File: src/rtl/systolic_pkg.sv
// ---------------------------------------------------------------------------
// systolic_pkg
//   Shared types for the systolic array datapath.
//   MAC_DATA_W      : width of one MAC operand element
//   t_mac_data      : signed MAC operand element
//   t_feeder_state  : row-feeder control states
// ---------------------------------------------------------------------------
package systolic_pkg;

    localparam int unsigned MAC_DATA_W = 8;

    typedef logic signed [MAC_DATA_W-1:0] t_mac_data;

    typedef enum logic [1:0] {
        FEEDER_IDLE,
        FEEDER_STREAM,
        FEEDER_FLUSH
    } t_feeder_state;

endpackage

File: src/rtl/feeder_fifo.sv
// ---------------------------------------------------------------------------
// feeder_fifo
//   Synchronous FIFO with show-ahead read data (head entry always visible).
//   clock_i   in   clock
//   resetn_i  in   asynchronous active-low reset
//   push_i    in   write wdata_i (ignored when full)
//   pop_i     in   drop head entry (ignored when empty)
//   wdata_i   in   entry to write
//   rdata_o   out  head entry
//   full_o    out  count == DEPTH
//   empty_o   out  count == 0
//   count_o   out  number of stored entries
// ---------------------------------------------------------------------------
module feeder_fifo #(
    parameter int unsigned WIDTH = 8,
    parameter int unsigned DEPTH = 4
) (
    input  logic                   clock_i,
    input  logic                   resetn_i,
    input  logic                   push_i,
    input  logic                   pop_i,
    input  logic [WIDTH-1:0]       wdata_i,
    output logic [WIDTH-1:0]       rdata_o,
    output logic                   full_o,
    output logic                   empty_o,
    output logic [$clog2(DEPTH):0] count_o
);

    localparam int unsigned AW    = $clog2(DEPTH);
    localparam int unsigned CNT_W = AW + 1;

    logic [WIDTH-1:0] r_mem [DEPTH];
    logic [AW-1:0]    r_wr_ptr;
    logic [AW-1:0]    r_rd_ptr;
    logic [CNT_W-1:0] r_count;
    logic             w_push;
    logic             w_pop;

    // Full/empty come from the registered count only, so a pop in the same
    // cycle never makes room for a push into a full FIFO.
    assign full_o  = (r_count == CNT_W'(DEPTH));
    assign empty_o = (r_count == '0);
    assign count_o = r_count;
    assign rdata_o = r_mem[r_rd_ptr];

    assign w_push = push_i && !full_o;
    assign w_pop  = pop_i && !empty_o;

    always_ff @(posedge clock_i or negedge resetn_i) begin
        if (!resetn_i) begin
            for (int unsigned i = 0; i < DEPTH; i++) begin
                r_mem[i] <= '0;
            end
            r_wr_ptr <= '0;
            r_rd_ptr <= '0;
            r_count  <= '0;
        end else begin
            if (w_push) begin
                r_mem[r_wr_ptr] <= wdata_i;
                r_wr_ptr        <= r_wr_ptr + AW'(1);
            end
            if (w_pop) begin
                r_rd_ptr <= r_rd_ptr + AW'(1);
            end
            case ({w_push, w_pop})
                2'b10:   r_count <= r_count + CNT_W'(1);
                2'b01:   r_count <= r_count - CNT_W'(1);
                default: r_count <= r_count;
            endcase
        end
    end

endmodule

File: src/rtl/systolic_row_feeder.sv
// ---------------------------------------------------------------------------
// systolic_row_feeder
//   Buffers row-vectors in a FIFO and streams one per cycle into the array's
//   per-row skew registers; after a tile's last vector it issues
//   FLUSH_CYCLES zero vectors so the skew chains and PEs drain.
//   clock_i      in   system clock
//   resetn_i     in   asynchronous active-low reset
//   s_data_i     in   input vector, element r for array row r
//   s_valid_i    in   input vector valid
//   s_last_i     in   last vector of tile (qualified by s_valid_i)
//   s_ready_o    out  FIFO not full
//   stall_i      in   array stall, freezes the output side
//   data_o       out  vector to the skew registers
//   valid_o      out  data_o is a real tile vector
//   flush_o      out  data_o is a drain zero vector
//   tile_done_o  out  pulse when the final flush vector is issued
//   busy_o       out  not idle or FIFO non-empty
// ---------------------------------------------------------------------------
module systolic_row_feeder
    import systolic_pkg::*;
#(
    parameter int unsigned ROWS         = 4,
    parameter int unsigned FIFO_DEPTH   = 4,
    parameter int unsigned FLUSH_CYCLES = 7
) (
    input  logic      clock_i,
    input  logic      resetn_i,
    input  t_mac_data s_data_i [ROWS],
    input  logic      s_valid_i,
    input  logic      s_last_i,
    output logic      s_ready_o,
    input  logic      stall_i,
    output t_mac_data data_o [ROWS],
    output logic      valid_o,
    output logic      flush_o,
    output logic      tile_done_o,
    output logic      busy_o
);

    localparam int unsigned WORD_W = ROWS * MAC_DATA_W + 1;
    localparam int unsigned CNT_W  = $clog2(FLUSH_CYCLES + 1);
    localparam int unsigned FCNT_W = $clog2(FIFO_DEPTH) + 1;

    t_feeder_state r_state;
    t_feeder_state w_state_nxt;
    logic [CNT_W-1:0] r_flush_cnt;
    logic [CNT_W-1:0] w_flush_cnt_nxt;
    t_mac_data r_data [ROWS];
    t_mac_data w_data_nxt [ROWS];
    logic r_valid;
    logic w_valid_nxt;
    logic r_flush;
    logic w_flush_nxt;
    logic r_done;
    logic w_done_nxt;

    logic [WORD_W-1:0] w_push_word;
    logic [WORD_W-1:0] w_head_word;
    t_mac_data         w_head_data [ROWS];
    logic              w_head_last;
    logic              w_full;
    logic              w_empty;
    logic [FCNT_W-1:0] w_count;
    logic              w_pop;

    // FIFO word layout: bit 0 = last flag, element r above it.
    always_comb begin
        w_push_word    = '0;
        w_push_word[0] = s_last_i;
        for (int unsigned r = 0; r < ROWS; r++) begin
            w_push_word[r*MAC_DATA_W+1 +: MAC_DATA_W] = s_data_i[r];
        end
    end

    always_comb begin
        w_head_last = w_head_word[0];
        for (int unsigned r = 0; r < ROWS; r++) begin
            w_head_data[r] = w_head_word[r*MAC_DATA_W+1 +: MAC_DATA_W];
        end
    end

    feeder_fifo #(
        .WIDTH (WORD_W),
        .DEPTH (FIFO_DEPTH)
    ) u_fifo (
        .clock_i  (clock_i),
        .resetn_i (resetn_i),
        .push_i   (s_valid_i),
        .pop_i    (w_pop),
        .wdata_i  (w_push_word),
        .rdata_o  (w_head_word),
        .full_o   (w_full),
        .empty_o  (w_empty),
        .count_o  (w_count)
    );

    assign s_ready_o   = !w_full;
    assign busy_o      = (r_state != FEEDER_IDLE) || (w_count != '0);
    assign data_o      = r_data;
    assign valid_o     = r_valid;
    assign flush_o     = r_flush;
    assign tile_done_o = r_done;

    always_comb begin
        w_state_nxt     = r_state;
        w_flush_cnt_nxt = r_flush_cnt;
        w_data_nxt      = r_data;
        w_valid_nxt     = r_valid;
        w_flush_nxt     = r_flush;
        w_done_nxt      = 1'b0;
        w_pop           = 1'b0;
        if (!stall_i) begin
            case (r_state)
                FEEDER_IDLE, FEEDER_STREAM: begin
                    w_flush_nxt = 1'b0;
                    if (!w_empty) begin
                        w_pop       = 1'b1;
                        w_data_nxt  = w_head_data;
                        w_valid_nxt = 1'b1;
                        if (w_head_last) begin
                            w_state_nxt     = FEEDER_FLUSH;
                            w_flush_cnt_nxt = CNT_W'(FLUSH_CYCLES);
                        end else begin
                            w_state_nxt = FEEDER_STREAM;
                        end
                    end else begin
                        // Bubble: an empty FIFO mid-tile keeps STREAM.
                        w_data_nxt  = '{default: '0};
                        w_valid_nxt = 1'b0;
                    end
                end
                FEEDER_FLUSH: begin
                    w_data_nxt      = '{default: '0};
                    w_valid_nxt     = 1'b0;
                    w_flush_nxt     = 1'b1;
                    w_flush_cnt_nxt = r_flush_cnt - CNT_W'(1);
                    if (r_flush_cnt == CNT_W'(1)) begin
                        w_done_nxt  = 1'b1;
                        w_state_nxt = FEEDER_IDLE;
                    end
                end
                default: begin
                    w_state_nxt = FEEDER_IDLE;
                end
            endcase
        end
    end

    always_ff @(posedge clock_i or negedge resetn_i) begin
        if (!resetn_i) begin
            r_state     <= FEEDER_IDLE;
            r_flush_cnt <= '0;
            r_data      <= '{default: '0};
            r_valid     <= 1'b0;
            r_flush     <= 1'b0;
            r_done      <= 1'b0;
        end else begin
            r_state     <= w_state_nxt;
            r_flush_cnt <= w_flush_cnt_nxt;
            r_data      <= w_data_nxt;
            r_valid     <= w_valid_nxt;
            r_flush     <= w_flush_nxt;
            r_done      <= w_done_nxt;
        end
    end

endmodule

File: config.mk
export PLATFORM = asap7
export DESIGN_NAME = systolic_row_feeder
export DESIGN_NICKNAME = d
export VERILOG_FILES = /design/src/rtl/systolic_pkg.sv /design/src/rtl/feeder_fifo.sv /design/src/rtl/systolic_row_feeder.sv
export SDC_FILE = /design/constraint.sdc
export NUM_CORES = 1
export LEC_CHECK = 0
export ABC_AREA = 1
export BUFFER_PORTS_ARGS = -buffer_cell BUFx2_ASAP7_75t_R
export CAP_MARGIN = 20
export CORE_MARGIN = 1.2
export CORE_UTILIZATION = 55
export CORNER = BC
export DETAILED_ROUTE_END_ITERATION = 7
export GPL_TIMING_DRIVEN = 1
export PLACE_DENSITY = 0.82
export SETUP_SLACK_MARGIN = 30.0
export SLEW_MARGIN = 30
export SYNTH_ARGS = -nofsm -noshare
export SYNTH_HDL_FRONTEND = slang
export SYNTH_SLANG_ARGS = --single-unit
File: constraint.sdc
# times in ps, capacitances in fF
create_clock -name clock_i -period 220 [get_ports clock_i]
set_clock_uncertainty 10 [all_clocks]
set_input_delay 22 -clock clock_i [delete_from_list [all_inputs] [get_ports clock_i]]
set_output_delay 22 -clock clock_i [all_outputs]
set_load 2 [all_outputs]
==> results of run 1 <==
==> cells in the mapped netlist <==
cell / n
NAND2x2: 1
BUFx2: 37
OAI21x1: 44
OR3x1: 1
BUFx6f: 7
INVx1: 56
DFFASRHQNx1: 179
XOR2x2: 4
OA21x2: 97
NAND3x1: 3
NAND2x1: 53
NOR2x2: 4
AND3x1: 1
AOI21x1: 10
BUFx3: 13
TIEHIx1: 1
OR2x2: 32
OR4x1: 1
XNOR2x2: 1
AO21x1: 169
NOR2x1: 148
AND2x2: 2
==> power breakdown <==
part / switching (W) / total (W) / internal, W
combinational: 0.00193 / 0.00407 / 0.00213
sequential: 0.000521 / 0.00260 / 0.00207
clock: 0.000466 / 0.00104 / 0.000569
total: 0.00292 / 0.00770 / 0.00478
==> critical path: stages, from the launching register on <==
cell and delay (ps):
DFFASRHQNx1 49, NAND2x2 14, OAI21x1 20, BUFx3 22, NOR2x2 17, BUFx6f 19, BUFx12f 17, NOR2x1 9
AO21x1 12
==> cell families after synthesis <==
logic type / share of synthesized area, %
AOI/OAI and AO/OA: 24.0
xor gates and xnor gates: 0.621
DFF: 52.6
and+or+nand+nor: 17.1
other: 0.0339
buffers and inverters: 5.66
==> state kept, by name (all words and copies together) (netlist names) <==
| register | flops |
|---|---|
| u_fifo.r_rd_ptr | 2 |
| r_flush_cnt | 3 |
| u_fifo.r_wr_ptr | 2 |
| tile_done_o | 1 |
| valid_o | 1 |
| flush_o | 1 |
| u_fifo.count_o | 3 |
| u_fifo.r_mem | 132 |
| data_o | 32 |
| r_state | 2 |
==> layer usage <==
| metal | track usage (%) | vias to the layer above |
|---|---|---|
| M1 | - | 3529 |
| M2 | 26.2 | 5360 |
| M3 | 22.7 | 986 |
| M4 | 2.11 | 100 |
| M5 | 2.36 | 2 |
| M6 | 0 | 0 |
| M7 | 0 | - |
==> final timing paths <==
path                              startpoint                 to  slack [ps]  cells past startpoint
setup / recovery           u_fifo.count_o[1]  u_fifo.r_mem[100]           9                      8
hold / removal                  s_data_i[17]   u_fifo.r_mem[43]         0.3                      5
setup reg to reg           u_fifo.count_o[1]  u_fifo.r_mem[100]           9                      8
hold reg to reg               r_flush_cnt[2]     r_flush_cnt[2]          29                      1
max in group asynchronous           resetn_i     r_flush_cnt[2]         146                      5
min in group asynchronous           resetn_i   u_fifo.r_mem[73]           4                      5
==> final cells by class <==
cell class / count / area, µm² / area share (%)
inverters: 56 / 2.60 / 1.49
multi-input cells: 574 / 59.1 / 33.9
repair buffers: 303 / 28.7 / 16.5
tie cells: 179 / 7.83 / 4.49
flip-flops and latches: 179 / 67.9 / 38.9
clock inverters: 7 / 0.583 / 0.335
clock buffers: 22 / 4.36 / 2.50
well taps: 112 / 3.27 / 1.87
==> repair_timing <==
action,4_1_cts,5_1_grt
setup buffers,13,24
pin swaps,7,21
setup endpoints to repair,133,168
hold buffers,125,3
endpoints found under the hold margin,215,3
gates resized for setup,46,132
cloned,14,18
==> per-stage QoR <==
step / total power, W / setup slack (ps)
finish: 0.00770 / 9.31
global route: 0.00789 / 7.13
CTS: 0.00708 / 17.5
detailed placement: 0.00582 / 9.61
global placement: 0.00577 / 12.7
floorplan: 0.00542 / 7.92
==> flow_summary.html, run 1 <==
<table>
<tr><th>Metric</th><th>Value</th></tr>
<tr><th colspan="2">Global route</th></tr>
<tr><td>Global-route total usage across every layer</td><td>10.9%</td></tr>
<tr><td>First-pass GRT wire length</td><td>4520 µm</td></tr>
<tr><td>Via count of the first global-routing pass</td><td>8830</td></tr>
<tr><td>Grt ovf</td><td>0</td></tr>
<tr><td>Maximum number of pins on one net before global-route repair</td><td>50</td></tr>
<tr><th colspan="2">Place</th></tr>
<tr><td>Placed cells</td><td>1206</td></tr>
<tr><td>Placed cell areas</td><td>145 µm²</td></tr>
<tr><td>Total half-perimeter wirelength after legalization and detailed placement</td><td>1650 µm</td></tr>
<tr><td>Final Wtd Congestion</td><td>0.531</td></tr>
<tr><td>Port-buffer cells</td><td>73</td></tr>
<tr><th colspan="2">Yosys</th></tr>
<tr><td>Synth warnings</td><td>1</td></tr>
<tr><td>Number of distinct library cells after synthesis</td><td>22</td></tr>
<tr><td>Synth area leaders</td><td>DFFASRHQNx1 53%, AO21x1 11%, NOR2x1 10%, OA21x2 7.7%, OAI21x1 4.0%</td></tr>
<tr><td>Sequential fraction of the synthesis area</td><td>52.6%</td></tr>
<tr><td>Syn_area_per_cell</td><td>0.149 µm²</td></tr>
<tr><td>Area fraction of the dominant cell type after synthesis</td><td>52.6%</td></tr>
<tr><td>Number of synthesized register bits</td><td>179</td></tr>
<tr><td>Cell accounting for the most synthesized area</td><td>DFFASRHQNx1</td></tr>
<tr><td>Synthesized instance count</td><td>864</td></tr>
<tr><td>Area of the mapped netlist</td><td>129 µm²</td></tr>
<tr><th colspan="2">Timing</th></tr>
<tr><td>Slew Limit Fails</td><td>0</td></tr>
<tr><td>Final-report hold violation count</td><td>0</td></tr>
<tr><td>Setup repair after global routing missed its margin</td><td>true</td></tr>
<tr><td>Time the worst path needs with I/O delays and setup</td><td>211 ps</td></tr>
<tr><td>Timing-limited maximum frequency</td><td>4750 MHz</td></tr>
<tr><td>Worst hold-check slack</td><td>0.347 ps</td></tr>
<tr><td>Setup TNS</td><td>0 ps</td></tr>
<tr><td>Share of the clock period used by the worst path after layout</td><td>95.8%</td></tr>
<tr><td>Worst-case headroom to the max-slew limit</td><td>66.3%</td></tr>
<tr><td>Slew at the pin closest to its max-slew limit</td><td>108 ps</td></tr>
<tr><td>Final setup violation count</td><td>0</td></tr>
<tr><th colspan="2">Die</th></tr>
<tr><td>Die Span X</td><td>17.7 µm</td></tr>
<tr><td>Chip Height</td><td>17.7 µm</td></tr>
<tr><td>I/O Pins</td><td>74</td></tr>
<tr><td>Floorplan die area</td><td>314 µm²</td></tr>
<tr><td>Site row count</td><td>56</td></tr>
<tr><td>Starting density of the core</td><td>56.0%</td></tr>
<tr><td>Core Region</td><td>230 µm²</td></tr>
<tr><th colspan="2">Layout</th></tr>
<tr><td>Final net count</td><td>1347</td></tr>
<tr><td>Post-Layout Cell Count</td><td>1432</td></tr>
<tr><td>Share of layout cells above drive strength 1</td><td>42.8%</td></tr>
<tr><td># diodes</td><td>0</td></tr>
<tr><td>Total of fill cells in the finished design</td><td>902</td></tr>
<tr><td>Post-route cell area</td><td>174 µm²</td></tr>
<tr><td>Signed area change from the synthesized netlist to the final layout</td><td>35.1%</td></tr>
<tr><td>Most used cells in the layout excluding fill and tap cells</td><td>201 x BUFx2, 179 x DFFASRHQNx1, 179 x TIEHIx1</td></tr>
<tr><td>Most common cell after layout, fill and taps aside</td><td>BUFx2</td></tr>
<tr><td>Final Util</td><td>75.7%</td></tr>
<tr><th colspan="2">Worst setup path</th></tr>
<tr><td>Endpoint kind of the worst setup timing path</td><td>flip-flop</td></tr>
<tr><td>Arrival time at the worst endpoint</td><td>249 ps</td></tr>
<tr><td>Start-to-end type of the worst setup path</td><td>flip-flop to flip-flop</td></tr>
<tr><td>Maximum net fanout on the critical path</td><td>9</td></tr>
<tr><td>Required arrival time at the worst endpoint</td><td>259 ps</td></tr>
<tr><td>Nature of the critical path startpoint</td><td>flip-flop</td></tr>
<tr><th colspan="2">Route</th></tr>
<tr><td>Routed length per placed instance</td><td>2.26 µm</td></tr>
<tr><td>Number of search-and-repair iterations in the first detailed-routing pass</td><td>6</td></tr>
<tr><td>Post-detailed-route count of antenna-violating nets</td><td>0</td></tr>
<tr><td>Wire length the detailed router placed on M2</td><td>948 µm</td></tr>
<tr><td>Routed wire length on M4</td><td>506 µm</td></tr>
<tr><td>Residual DRC count</td><td>0</td></tr>
<tr><td>Via-to-Cell Ratio</td><td>6.97</td></tr>
<tr><td>Overall routed net length</td><td>3240 µm</td></tr>
<tr><td>Iter 0 DRT Violations</td><td>290</td></tr>
<tr><td>M3 wire length</td><td>1700 µm</td></tr>
<tr><td>Detailed-route via count</td><td>9977</td></tr>
<tr><th colspan="2">CTS</th></tr>
<tr><td>Buffer type at the clock tree root</td><td>BUFx4</td></tr>
<tr><td>Worst skew pair latency</td><td>64 ps</td></tr>
<tr><td>Number of buffers between clock root and the deepest sink</td><td>2</td></tr>
<tr><td>Clock buffer count from CTS</td><td>17</td></tr>
<tr><td>Clk sinks</td><td>179</td></tr>
<tr><td>CTS tree</td><td>done</td></tr>
<tr><td>H-tree Lvls</td><td>4</td></tr>
<tr><td>Clock-pin slew reported for the worst setup and hold paths after clock tree synthesis</td><td>13 ps</td></tr>
<tr><th colspan="2">Hold path</th></tr>
<tr><td>Hold/Removal Path Class</td><td>input port to flip-flop</td></tr>
<tr><th colspan="2">Job</th></tr>
<tr><td>Number of max-cap violations</td><td>0</td></tr>
<tr><th colspan="2">Status</th></tr>
<tr><td>Status</td><td>finished, final reports clean</td></tr>
<tr><th colspan="2">Power and ir drop</th></tr>
<tr><td>PwrDens</td><td>44200 mW/mm²</td></tr>
<tr><td>Peak supply drop</td><td>15.0 mV</td></tr>
<tr><td>Static leakage</td><td>89.2 nW</td></tr>
</table>
(Power assumes the default switching activity.)
==> run 2, diff against run 1 <==
--- a/config.mk
+++ b/config.mk
@@ -11,10 +11,11 @@
 export CORE_MARGIN = 1.2
 export CORE_UTILIZATION = 55
 export CORNER = BC
+export CTS_CLUSTER_DIAMETER = 10
 export DETAILED_ROUTE_END_ITERATION = 7
 export GPL_TIMING_DRIVEN = 1
+export HOLD_SLACK_MARGIN = 5.0
 export PLACE_DENSITY = 0.82
-export SETUP_SLACK_MARGIN = 30.0
 export SLEW_MARGIN = 30
 export SYNTH_ARGS = -nofsm -noshare
 export SYNTH_HDL_FRONTEND = slang
==> flow_summary.html, run 2 (synthesis results as in run 1) <==
<table>
<tr><th>Metric</th><th>Value</th></tr>
<tr><th colspan="2">Global route</th></tr>
<tr><td>Global-route total usage across every layer</td><td>10.2% (was 10.9%)</td></tr>
<tr><td>First-pass GRT wire length</td><td>4270 µm (was 4520 µm)</td></tr>
<tr><td>Grt ovf</td><td>0 (unchanged)</td></tr>
<tr><td>Via count of the first global-routing pass</td><td>8629 (was 8830)</td></tr>
<tr><td>Maximum number of pins on one net before global-route repair</td><td>67 (was 50)</td></tr>
<tr><th colspan="2">Job</th></tr>
<tr><td>Number of max-cap violations</td><td>0 (unchanged)</td></tr>
<tr><th colspan="2">Worst setup path</th></tr>
<tr><td>Start-to-end type of the worst setup path</td><td>flip-flop to primary output (was flip-flop to flip-flop)</td></tr>
<tr><td>Slack of the worst reg-to-reg path</td><td>6 ps (was 9 ps)</td></tr>
<tr><td>Arrival time at the worst endpoint</td><td>184 ps (was 249 ps)</td></tr>
<tr><td>Worst reg2reg path depth</td><td>8 (unchanged)</td></tr>
<tr><td>Required arrival time at the worst endpoint</td><td>188 ps (was 259 ps)</td></tr>
<tr><td>Maximum net fanout on the critical path</td><td>5 (was 9)</td></tr>
<tr><td>Nature of the critical path startpoint</td><td>flip-flop (unchanged)</td></tr>
<tr><td>Endpoint kind of the worst setup timing path</td><td>primary output (was flip-flop)</td></tr>
<tr><th colspan="2">Route</th></tr>
<tr><td>Routed length per placed instance</td><td>1.85 µm (was 2.26 µm)</td></tr>
<tr><td>Number of search-and-repair iterations in the first detailed-routing pass</td><td>4 (was 6)</td></tr>
<tr><td>Iter 0 DRT Violations</td><td>186 (was 290)</td></tr>
<tr><td>Overall routed net length</td><td>2570 µm (was 3240 µm)</td></tr>
<tr><td>Detailed-route via count</td><td>9221 (was 9977)</td></tr>
<tr><td>Via-to-Cell Ratio</td><td>6.62 (was 6.97)</td></tr>
<tr><td>Post-detailed-route count of antenna-violating nets</td><td>0 (unchanged)</td></tr>
<tr><td>Residual DRC count</td><td>0 (unchanged)</td></tr>
<tr><th colspan="2">Timing</th></tr>
<tr><td>Slew at the pin closest to its max-slew limit</td><td>104 ps (was 108 ps)</td></tr>
<tr><td>Setup repair after global routing missed its margin</td><td>true (unchanged)</td></tr>
<tr><td>Final-report hold violation count</td><td>0 (unchanged)</td></tr>
<tr><td>Timing-limited maximum frequency</td><td>4630 MHz (was 4750 MHz)</td></tr>
<tr><td>Final setup violation count</td><td>0 (unchanged)</td></tr>
<tr><td>Worst hold-check slack</td><td>8.06 ps (was 0.347 ps)</td></tr>
<tr><td>Share of the clock period used by the worst path after layout</td><td>98.2% (was 95.8%)</td></tr>
<tr><td>Slew Limit Fails</td><td>0 (unchanged)</td></tr>
<tr><td>Time the worst path needs with I/O delays and setup</td><td>216 ps (was 211 ps)</td></tr>
<tr><td>Worst-case headroom to the max-slew limit</td><td>67.3% (was 66.3%)</td></tr>
<tr><td>Setup TNS</td><td>0 ps (unchanged)</td></tr>
<tr><th colspan="2">Layout</th></tr>
<tr><td>Post-route cell area</td><td>162 µm² (was 174 µm²)</td></tr>
<tr><td>Biggest register</td><td>u_fifo.r_mem (unchanged)</td></tr>
<tr><td>Most used cells in the layout excluding fill and tap cells</td><td>229 x BUFx2, 179 x DFFASRHQNx1, 179 x TIEHIx1 (was 201 x BUFx2, 179 x DFFASRHQNx1, 179 x TIEHIx1)</td></tr>
<tr><td>Signed area change from the synthesized netlist to the final layout</td><td>25.2% (was 35.1%)</td></tr>
<tr><td>Share of layout cells above drive strength 1</td><td>34.3% (was 42.8%)</td></tr>
<tr><td>Most common cell after layout, fill and taps aside</td><td>BUFx2 (unchanged)</td></tr>
<tr><td># diodes</td><td>0 (unchanged)</td></tr>
<tr><td>Final net count</td><td>1305 (was 1347)</td></tr>
<tr><td>Number of flip-flops under the largest register name</td><td>132 (unchanged)</td></tr>
<tr><th colspan="2">Power and ir drop</th></tr>
<tr><td>Peak supply drop</td><td>17.1 mV (was 15.0 mV)</td></tr>
<tr><td>PwrDens</td><td>43300 mW/mm² (was 44200 mW/mm²)</td></tr>
<tr><td>Post-layout total power</td><td>0.00700 W (was 0.00770 W)</td></tr>
<tr><td>Static leakage</td><td>74.7 nW (was 89.2 nW)</td></tr>
<tr><th colspan="2">CTS</th></tr>
<tr><td>H-tree Lvls</td><td>4 (unchanged)</td></tr>
<tr><td>Number of buffers between clock root and the deepest sink</td><td>2 (unchanged)</td></tr>
<tr><td>Clock buffer count from CTS</td><td>17 (unchanged)</td></tr>
<tr><td>Clock-pin slew reported for the worst setup and hold paths after clock tree synthesis</td><td>13 ps (about the same)</td></tr>
<tr><td>Worst skew pair latency</td><td>63 ps (was 64 ps)</td></tr>
<tr><td>Buffer type at the clock tree root</td><td>BUFx4 (unchanged)</td></tr>
<tr><td>Clk sinks</td><td>179 (unchanged)</td></tr>
<tr><td>CTS tree</td><td>done (unchanged)</td></tr>
<tr><th colspan="2">Place</th></tr>
<tr><td>Placed cell areas</td><td>144 µm² (was 145 µm²)</td></tr>
<tr><td>Total half-perimeter wirelength after legalization and detailed placement</td><td>1570 µm (was 1650 µm)</td></tr>
<tr><td>Port-buffer cells</td><td>73 (unchanged)</td></tr>
<tr><td>Final Wtd Congestion</td><td>0.538 (was 0.531)</td></tr>
<tr><th colspan="2">Die</th></tr>
<tr><td>I/O Pins</td><td>74 (unchanged)</td></tr>
<tr><td>Starting density of the core</td><td>56.0% (unchanged)</td></tr>
<tr><td>Die Span X</td><td>17.7 µm (unchanged)</td></tr>
<tr><td>Chip Height</td><td>17.7 µm (unchanged)</td></tr>
<tr><td>Core Region</td><td>230 µm² (unchanged)</td></tr>
<tr><td>Floorplan die area</td><td>314 µm² (unchanged)</td></tr>
<tr><td>Site row count</td><td>56 (unchanged)</td></tr>
<tr><th colspan="2">Status</th></tr>
<tr><td>Status</td><td>finished, final reports clean (unchanged)</td></tr>
<tr><th colspan="2">Hold path</th></tr>
<tr><td>Hold/Removal Path Class</td><td>input port to async pin (was input port to flip-flop)</td></tr>
</table>
## run 2: changes by cell type in the layout (fill, tap and decap cells not counted), moves of 3 or more
cell     previous run  this run
BUFx4f              4         0
BUFx3              38        18
BUFx2             201       229
NAND2x1            50        53
INVx3               6         2
NOR2x1             68       148
INVx1              50        54
NOR2x2             87         4
BUFx12f            12         0
NAND2x2             4         1
BUFx6f             43        15
## run 2: metrics by stage
stage,instances,util (%),worst slack [ps]
final,1393,70.1,3.98
after detailed placement,1200,62.6,9.63
after CTS,1390,70.0,1.07
after global placement,1200,62.6,14.2
after floorplan,1042,-,6.79
after global routing,1393,70.1,-2.27
## run 2: final timing paths
path | end | from
worst min register to register | r_flush_cnt[2] | r_flush_cnt[2]
min in group clock_i | r_flush_cnt[2] | stall_i
worst min-delay path | data_o[24] | resetn_i
max in group asynchronous | data_o[4] | resetn_i
worst max-delay path | s_ready_o | u_fifo.count_o[1]
worst max register to register | u_fifo.r_mem[76] | u_fifo.count_o[1]
## run 2: repair_timing
item	in CTS	in global routing
resized for setup	1	3
endpoints found under the hold margin	226	0
setup buffers	1	3
setup endpoints to repair	2	25
hold buffers	157	0
## run 2: routing by layer
metal	wire [µm]	GRT usage [%]
M2	882	23.9
M3	1320	21.5
M4	323	2.40
M5	48	2.07
M6	0	0
M7	0	0
## run 2: power breakdown
group,leakage (nW),internal [W],switching (W)
sequential,20.5,0.00207,0.000417
combinational,49.2,0.00174,0.00167
clock,5.06,0.000624,0.000472
## run 2: layout make-up
type,count,area [µm²]
Tie cell,179,7.83
Sequential cell,179,67.9
Fill cell,1132,68.7
Timing Repair Buffer,264,20.8
Tap cell,112,3.27
Inverter,56,2.48
Multi-Input combinational cell,571,53.8
Clock buffer,24,4.77
Clock inverter,8,0.729
## run 2: worst max-delay path, stage by stage (launching register included)
cell	delay, ps
DFFASRHQNx1	52
NAND2x2	20
INVx1	20
NAND2x1	11
BUFx2	16
==> run 3, diff against run 2 <==
--- a/config.mk
+++ b/config.mk
@@ -5,7 +5,6 @@
 export SDC_FILE = /design/constraint.sdc
 export NUM_CORES = 1
 export LEC_CHECK = 0
-export ABC_AREA = 1
 export BUFFER_PORTS_ARGS = -buffer_cell BUFx2_ASAP7_75t_R
 export CAP_MARGIN = 20
 export CORE_MARGIN = 1.2
@@ -14,7 +13,7 @@
 export CTS_CLUSTER_DIAMETER = 10
 export DETAILED_ROUTE_END_ITERATION = 7
 export GPL_TIMING_DRIVEN = 1
-export HOLD_SLACK_MARGIN = 5.0
+export HOLD_SLACK_MARGIN = 6.0
 export PLACE_DENSITY = 0.82
 export SLEW_MARGIN = 30
 export SYNTH_ARGS = -nofsm -noshare
==> flow_summary.html, run 3 <==
<table>
<tr><th>Metric</th><th>Value</th></tr>
<tr><th colspan="2">Timing</th></tr>
<tr><td>Time the worst path needs with I/O delays and setup</td><td>215 ps (was 216 ps)</td></tr>
<tr><td>Final setup violation count</td><td>0 (unchanged)</td></tr>
<tr><td>Final-report hold violation count</td><td>0 (unchanged)</td></tr>
<tr><td>Worst Slack Setup Final</td><td>4.95 ps (was 3.98 ps)</td></tr>
<tr><td>Slew Limit Fails</td><td>0 (unchanged)</td></tr>
<tr><td>Share of the clock period used by the worst path after layout</td><td>97.8% (was 98.2%)</td></tr>
<tr><td>Slew at the pin closest to its max-slew limit</td><td>123 ps (was 104 ps)</td></tr>
<tr><td>Timing-limited maximum frequency</td><td>4650 MHz (was 4630 MHz)</td></tr>
<tr><td>Setup repair after global routing missed its margin</td><td>false (was true)</td></tr>
<tr><td>Worst-case headroom to the max-slew limit</td><td>61.5% (was 67.3%)</td></tr>
<tr><td>Setup TNS</td><td>0 ps (unchanged)</td></tr>
<tr><th colspan="2">Die</th></tr>
<tr><td>Site row count</td><td>56 (unchanged)</td></tr>
<tr><td>Floorplan die area</td><td>319 µm² (was 314 µm²)</td></tr>
<tr><td>Chip Height</td><td>17.8 µm (was 17.7 µm)</td></tr>
<tr><td>Starting density of the core</td><td>56.4% (was 56.0%)</td></tr>
<tr><td>Core Region</td><td>233 µm² (was 230 µm²)</td></tr>
<tr><td>I/O Pins</td><td>74 (unchanged)</td></tr>
<tr><td>Die Span X</td><td>17.8 µm (was 17.7 µm)</td></tr>
<tr><th colspan="2">Layout</th></tr>
<tr><td>Number of flip-flops under the largest register name</td><td>132 (unchanged)</td></tr>
<tr><td>Post-Layout Cell Count</td><td>1452 (was 1393)</td></tr>
<tr><td>Final Util</td><td>70.3% (was 70.1%)</td></tr>
<tr><td>Share of layout cells above drive strength 1</td><td>33.8% (was 34.3%)</td></tr>
<tr><td># diodes</td><td>0 (unchanged)</td></tr>
<tr><td>Final net count</td><td>1364 (was 1305)</td></tr>
<tr><td>Signed area change from the synthesized netlist to the final layout</td><td>24.7% (was 25.2%)</td></tr>
<tr><td>Biggest register</td><td>u_fifo.r_mem (unchanged)</td></tr>
<tr><td>Most used cells in the layout excluding fill and tap cells</td><td>249 x BUFx2, 179 x DFFASRHQNx1, 179 x TIEHIx1 (was 229 x BUFx2, 179 x DFFASRHQNx1, 179 x TIEHIx1)</td></tr>
<tr><td>Most common cell after layout, fill and taps aside</td><td>BUFx2 (unchanged)</td></tr>
<tr><th colspan="2">Worst setup path</th></tr>
<tr><td>Required arrival time at the worst endpoint</td><td>258 ps (was 188 ps)</td></tr>
<tr><td>Endpoint kind of the worst setup timing path</td><td>flip-flop (was primary output)</td></tr>
<tr><td>Nature of the critical path startpoint</td><td>flip-flop (unchanged)</td></tr>
<tr><td>Start-to-end type of the worst setup path</td><td>flip-flop to flip-flop (was flip-flop to primary output)</td></tr>
<tr><td>Slack of the worst reg-to-reg path</td><td>5 ps (was 6 ps)</td></tr>
<tr><td>Arrival time at the worst endpoint</td><td>253 ps (was 184 ps)</td></tr>
<tr><td>Maximum net fanout on the critical path</td><td>35 (was 5)</td></tr>
<tr><th colspan="2">Yosys</th></tr>
<tr><td>Cell accounting for the most synthesized area</td><td>DFFASRHQNx1 (unchanged)</td></tr>
<tr><td>Async set-or-reset flop fraction in the synthesized netlist</td><td>100% (unchanged)</td></tr>
<tr><td>Area of the mapped netlist</td><td>131 µm² (was 129 µm²)</td></tr>
<tr><td>Synth warnings</td><td>1 (unchanged)</td></tr>
<tr><td>Number of synthesized register bits</td><td>179 (unchanged)</td></tr>
<tr><td>Compound-gate portion of the synthesized area</td><td>24.6% (was 24.0%)</td></tr>
<tr><td>Syn_area_per_cell</td><td>0.143 µm² (was 0.149 µm²)</td></tr>
<tr><td>Commonest cells in the synthesized netlist</td><td>179 x DFFASRHQNx1, 165 x AO21x1, 140 x INVx1 (was 179 x DFFASRHQNx1, 169 x AO21x1, 148 x NOR2x1)</td></tr>
<tr><td>Basic-gate share of the synthesized area counting and, or, nand and nor cells</td><td>13.5% (was 17.1%)</td></tr>
<tr><td>Post-synth top flop</td><td>DFFASRHQNx1 (unchanged)</td></tr>
<tr><td>Area fraction of the dominant cell type after synthesis</td><td>51.7% (was 52.6%)</td></tr>
<tr><td>Synthesized instance count</td><td>916 (was 864)</td></tr>
<tr><td>Xor/xnor share of the synthesized area</td><td>0.733% (was 0.621%)</td></tr>
<tr><td>Cell with the most instances after synthesis</td><td>DFFASRHQNx1 (unchanged)</td></tr>
<tr><td>Synth area leaders</td><td>DFFASRHQNx1 52%, AO21x1 11%, OA211x2 6.1%, INVx1 4.7%, NAND2x1 4.6% (was DFFASRHQNx1 53%, AO21x1 11%, NOR2x1 10%, OA21x2 7.7%, OAI21x1 4.0%)</td></tr>
<tr><td>Sequential fraction of the synthesis area</td><td>51.7% (was 52.6%)</td></tr>
<tr><td>Number of distinct library cells after synthesis</td><td>30 (was 22)</td></tr>
<tr><td>Main combinational cell family by area after synthesis</td><td>compound AO/OA/AOI/OAI gates (unchanged)</td></tr>
<tr><td>Adder-cell share of the synthesized area</td><td>0% (unchanged)</td></tr>
<tr><th colspan="2">CTS</th></tr>
<tr><td>Clock buffer count from CTS</td><td>17 (unchanged)</td></tr>
<tr><td>CTS tree</td><td>done (unchanged)</td></tr>
<tr><td>Clk sinks</td><td>179 (unchanged)</td></tr>
<tr><td>Worst skew pair latency</td><td>65 ps (was 63 ps)</td></tr>
<tr><td>H-tree Lvls</td><td>4 (unchanged)</td></tr>
<tr><td>Buffer type at the clock tree root</td><td>BUFx4 (unchanged)</td></tr>
<tr><td>Clock-pin slew reported for the worst setup and hold paths after clock tree synthesis</td><td>13 ps (about the same)</td></tr>
<tr><td>Number of buffers between clock root and the deepest sink</td><td>2 (unchanged)</td></tr>
<tr><th colspan="2">Global route</th></tr>
<tr><td>Grt ovf</td><td>0 (unchanged)</td></tr>
<tr><td>Via count of the first global-routing pass</td><td>8938 (was 8629)</td></tr>
<tr><td>Global-route total usage across every layer</td><td>10.4% (was 10.2%)</td></tr>
<tr><td>Maximum number of pins on one net before global-route repair</td><td>90 (was 67)</td></tr>
<tr><td>First-pass GRT wire length</td><td>4400 µm (was 4270 µm)</td></tr>
<tr><th colspan="2">Place</th></tr>
<tr><td>Placed cells</td><td>1241 (was 1200)</td></tr>
<tr><td>Total half-perimeter wirelength after legalization and detailed placement</td><td>1660 µm (was 1570 µm)</td></tr>
<tr><td>Pre-CTS WS</td><td>23.5 ps (was 9.63 ps)</td></tr>
<tr><td>Final Wtd Congestion</td><td>0.549 (was 0.538)</td></tr>
<tr><td>Port-buffer cells</td><td>73 (unchanged)</td></tr>
<tr><th colspan="2">Power and ir drop</th></tr>
<tr><td>Peak supply drop</td><td>15.4 mV (was 17.1 mV)</td></tr>
<tr><td>PwrDens</td><td>42300 mW/mm² (was 43300 mW/mm²)</td></tr>
<tr><td>Static leakage</td><td>75.6 nW (was 74.7 nW)</td></tr>
<tr><th colspan="2">Route</th></tr>
<tr><td>Post-detailed-route count of antenna-violating nets</td><td>0 (unchanged)</td></tr>
<tr><td>Iter 0 DRT Violations</td><td>235 (was 186)</td></tr>
<tr><td>Residual DRC count</td><td>0 (unchanged)</td></tr>
<tr><td>Routed length per placed instance</td><td>1.87 µm (was 1.85 µm)</td></tr>
<tr><td>Number of search-and-repair iterations in the first detailed-routing pass</td><td>4 (unchanged)</td></tr>
<tr><td>Overall routed net length</td><td>2720 µm (was 2570 µm)</td></tr>
<tr><td>Via-to-Cell Ratio</td><td>6.67 (was 6.62)</td></tr>
<tr><td>Detailed-route via count</td><td>9691 (was 9221)</td></tr>
<tr><th colspan="2">Job</th></tr>
<tr><td>Number of max-cap violations</td><td>0 (unchanged)</td></tr>
<tr><th colspan="2">Status</th></tr>
<tr><td>Status</td><td>finished, final reports clean (unchanged)</td></tr>
<tr><th colspan="2">Hold path</th></tr>
<tr><td>Hold/Removal Path Class</td><td>input port to async pin (unchanged)</td></tr>
</table>
==> run 3: power by group <==
group | switching [W] | internal, W
clock network | 0.000481 | 0.000607
registers | 0.000442 | 0.00204
logic | 0.00162 | 0.00174
total | 0.00254 | 0.00439
==> run 3: logic make-up after synthesis <==
logic type	Yosys count
DFF	179
and+or+nand+nor	200
AOI/OAI and AO/OA	322
other	1
buffers and inverters	208
xor gates and xnor gates	6
==> run 3: path summary, 6_finish.rpt <==
check,start,endpoint,cells past startpoint
min,resetn_i,u_fifo.r_mem[0],5
max,u_fifo.r_wr_ptr[1],u_fifo.r_mem[80],4
max in group asynchronous,resetn_i,data_o[20],5
min reg2reg,data_o[24],data_o[24],2
min in group clock_i,stall_i,flush_o,5
max reg2reg,u_fifo.r_wr_ptr[1],u_fifo.r_mem[80],4
==> run 3: per-layer routing <==
layer	GRT usage, %	wire, µm	vias up
M7	0	0	-
M6	0	0	0
M5	2.08	55	0
M4	2.35	312	65
M3	22.2	1420	694
M2	24.2	931	5291
M1	-	-	3641
==> run 3: what timing repair did <==
item                       in CTS  in global routing
resized for setup               0                  1
setup buffers                   2                  2
hold endpoints to repair      286                  0
setup endpoints to repair       1                  1
hold buffers                  175                  0
==> run 3: area by class of cell <==
class	count	area [µm²]
inverter	142	6.25
timing repair buffer	280	21.8
multi-input combinational	528	51.0
tie	179	7.83
tap	112	3.27
sequential	179	67.9
clock inverter	8	0.962
clock buffer	24	4.62
fill	1056	69.1
==> run 3: critical path, stage by stage, from the launching register on <==
cell and delay (ps):
DFFASRHQNx1 50, BUFx3 58, AND2x4 40, AO21x1 20
BUFx2 13
==> run 3: per-stage QoR <==
stage / hold slack [ps] / instance area, µm² / total power [W]
detailed placement: 27.9 / 145 / 0.00560
CTS: 7.20 / 163 / 0.00689
finish: 6.52 / 164 / 0.00693
global route: 7.05 / 164 / 0.00714
global placement: 27.9 / 145 / 0.00555
floorplan: -4.90 / 139 / 0.00523
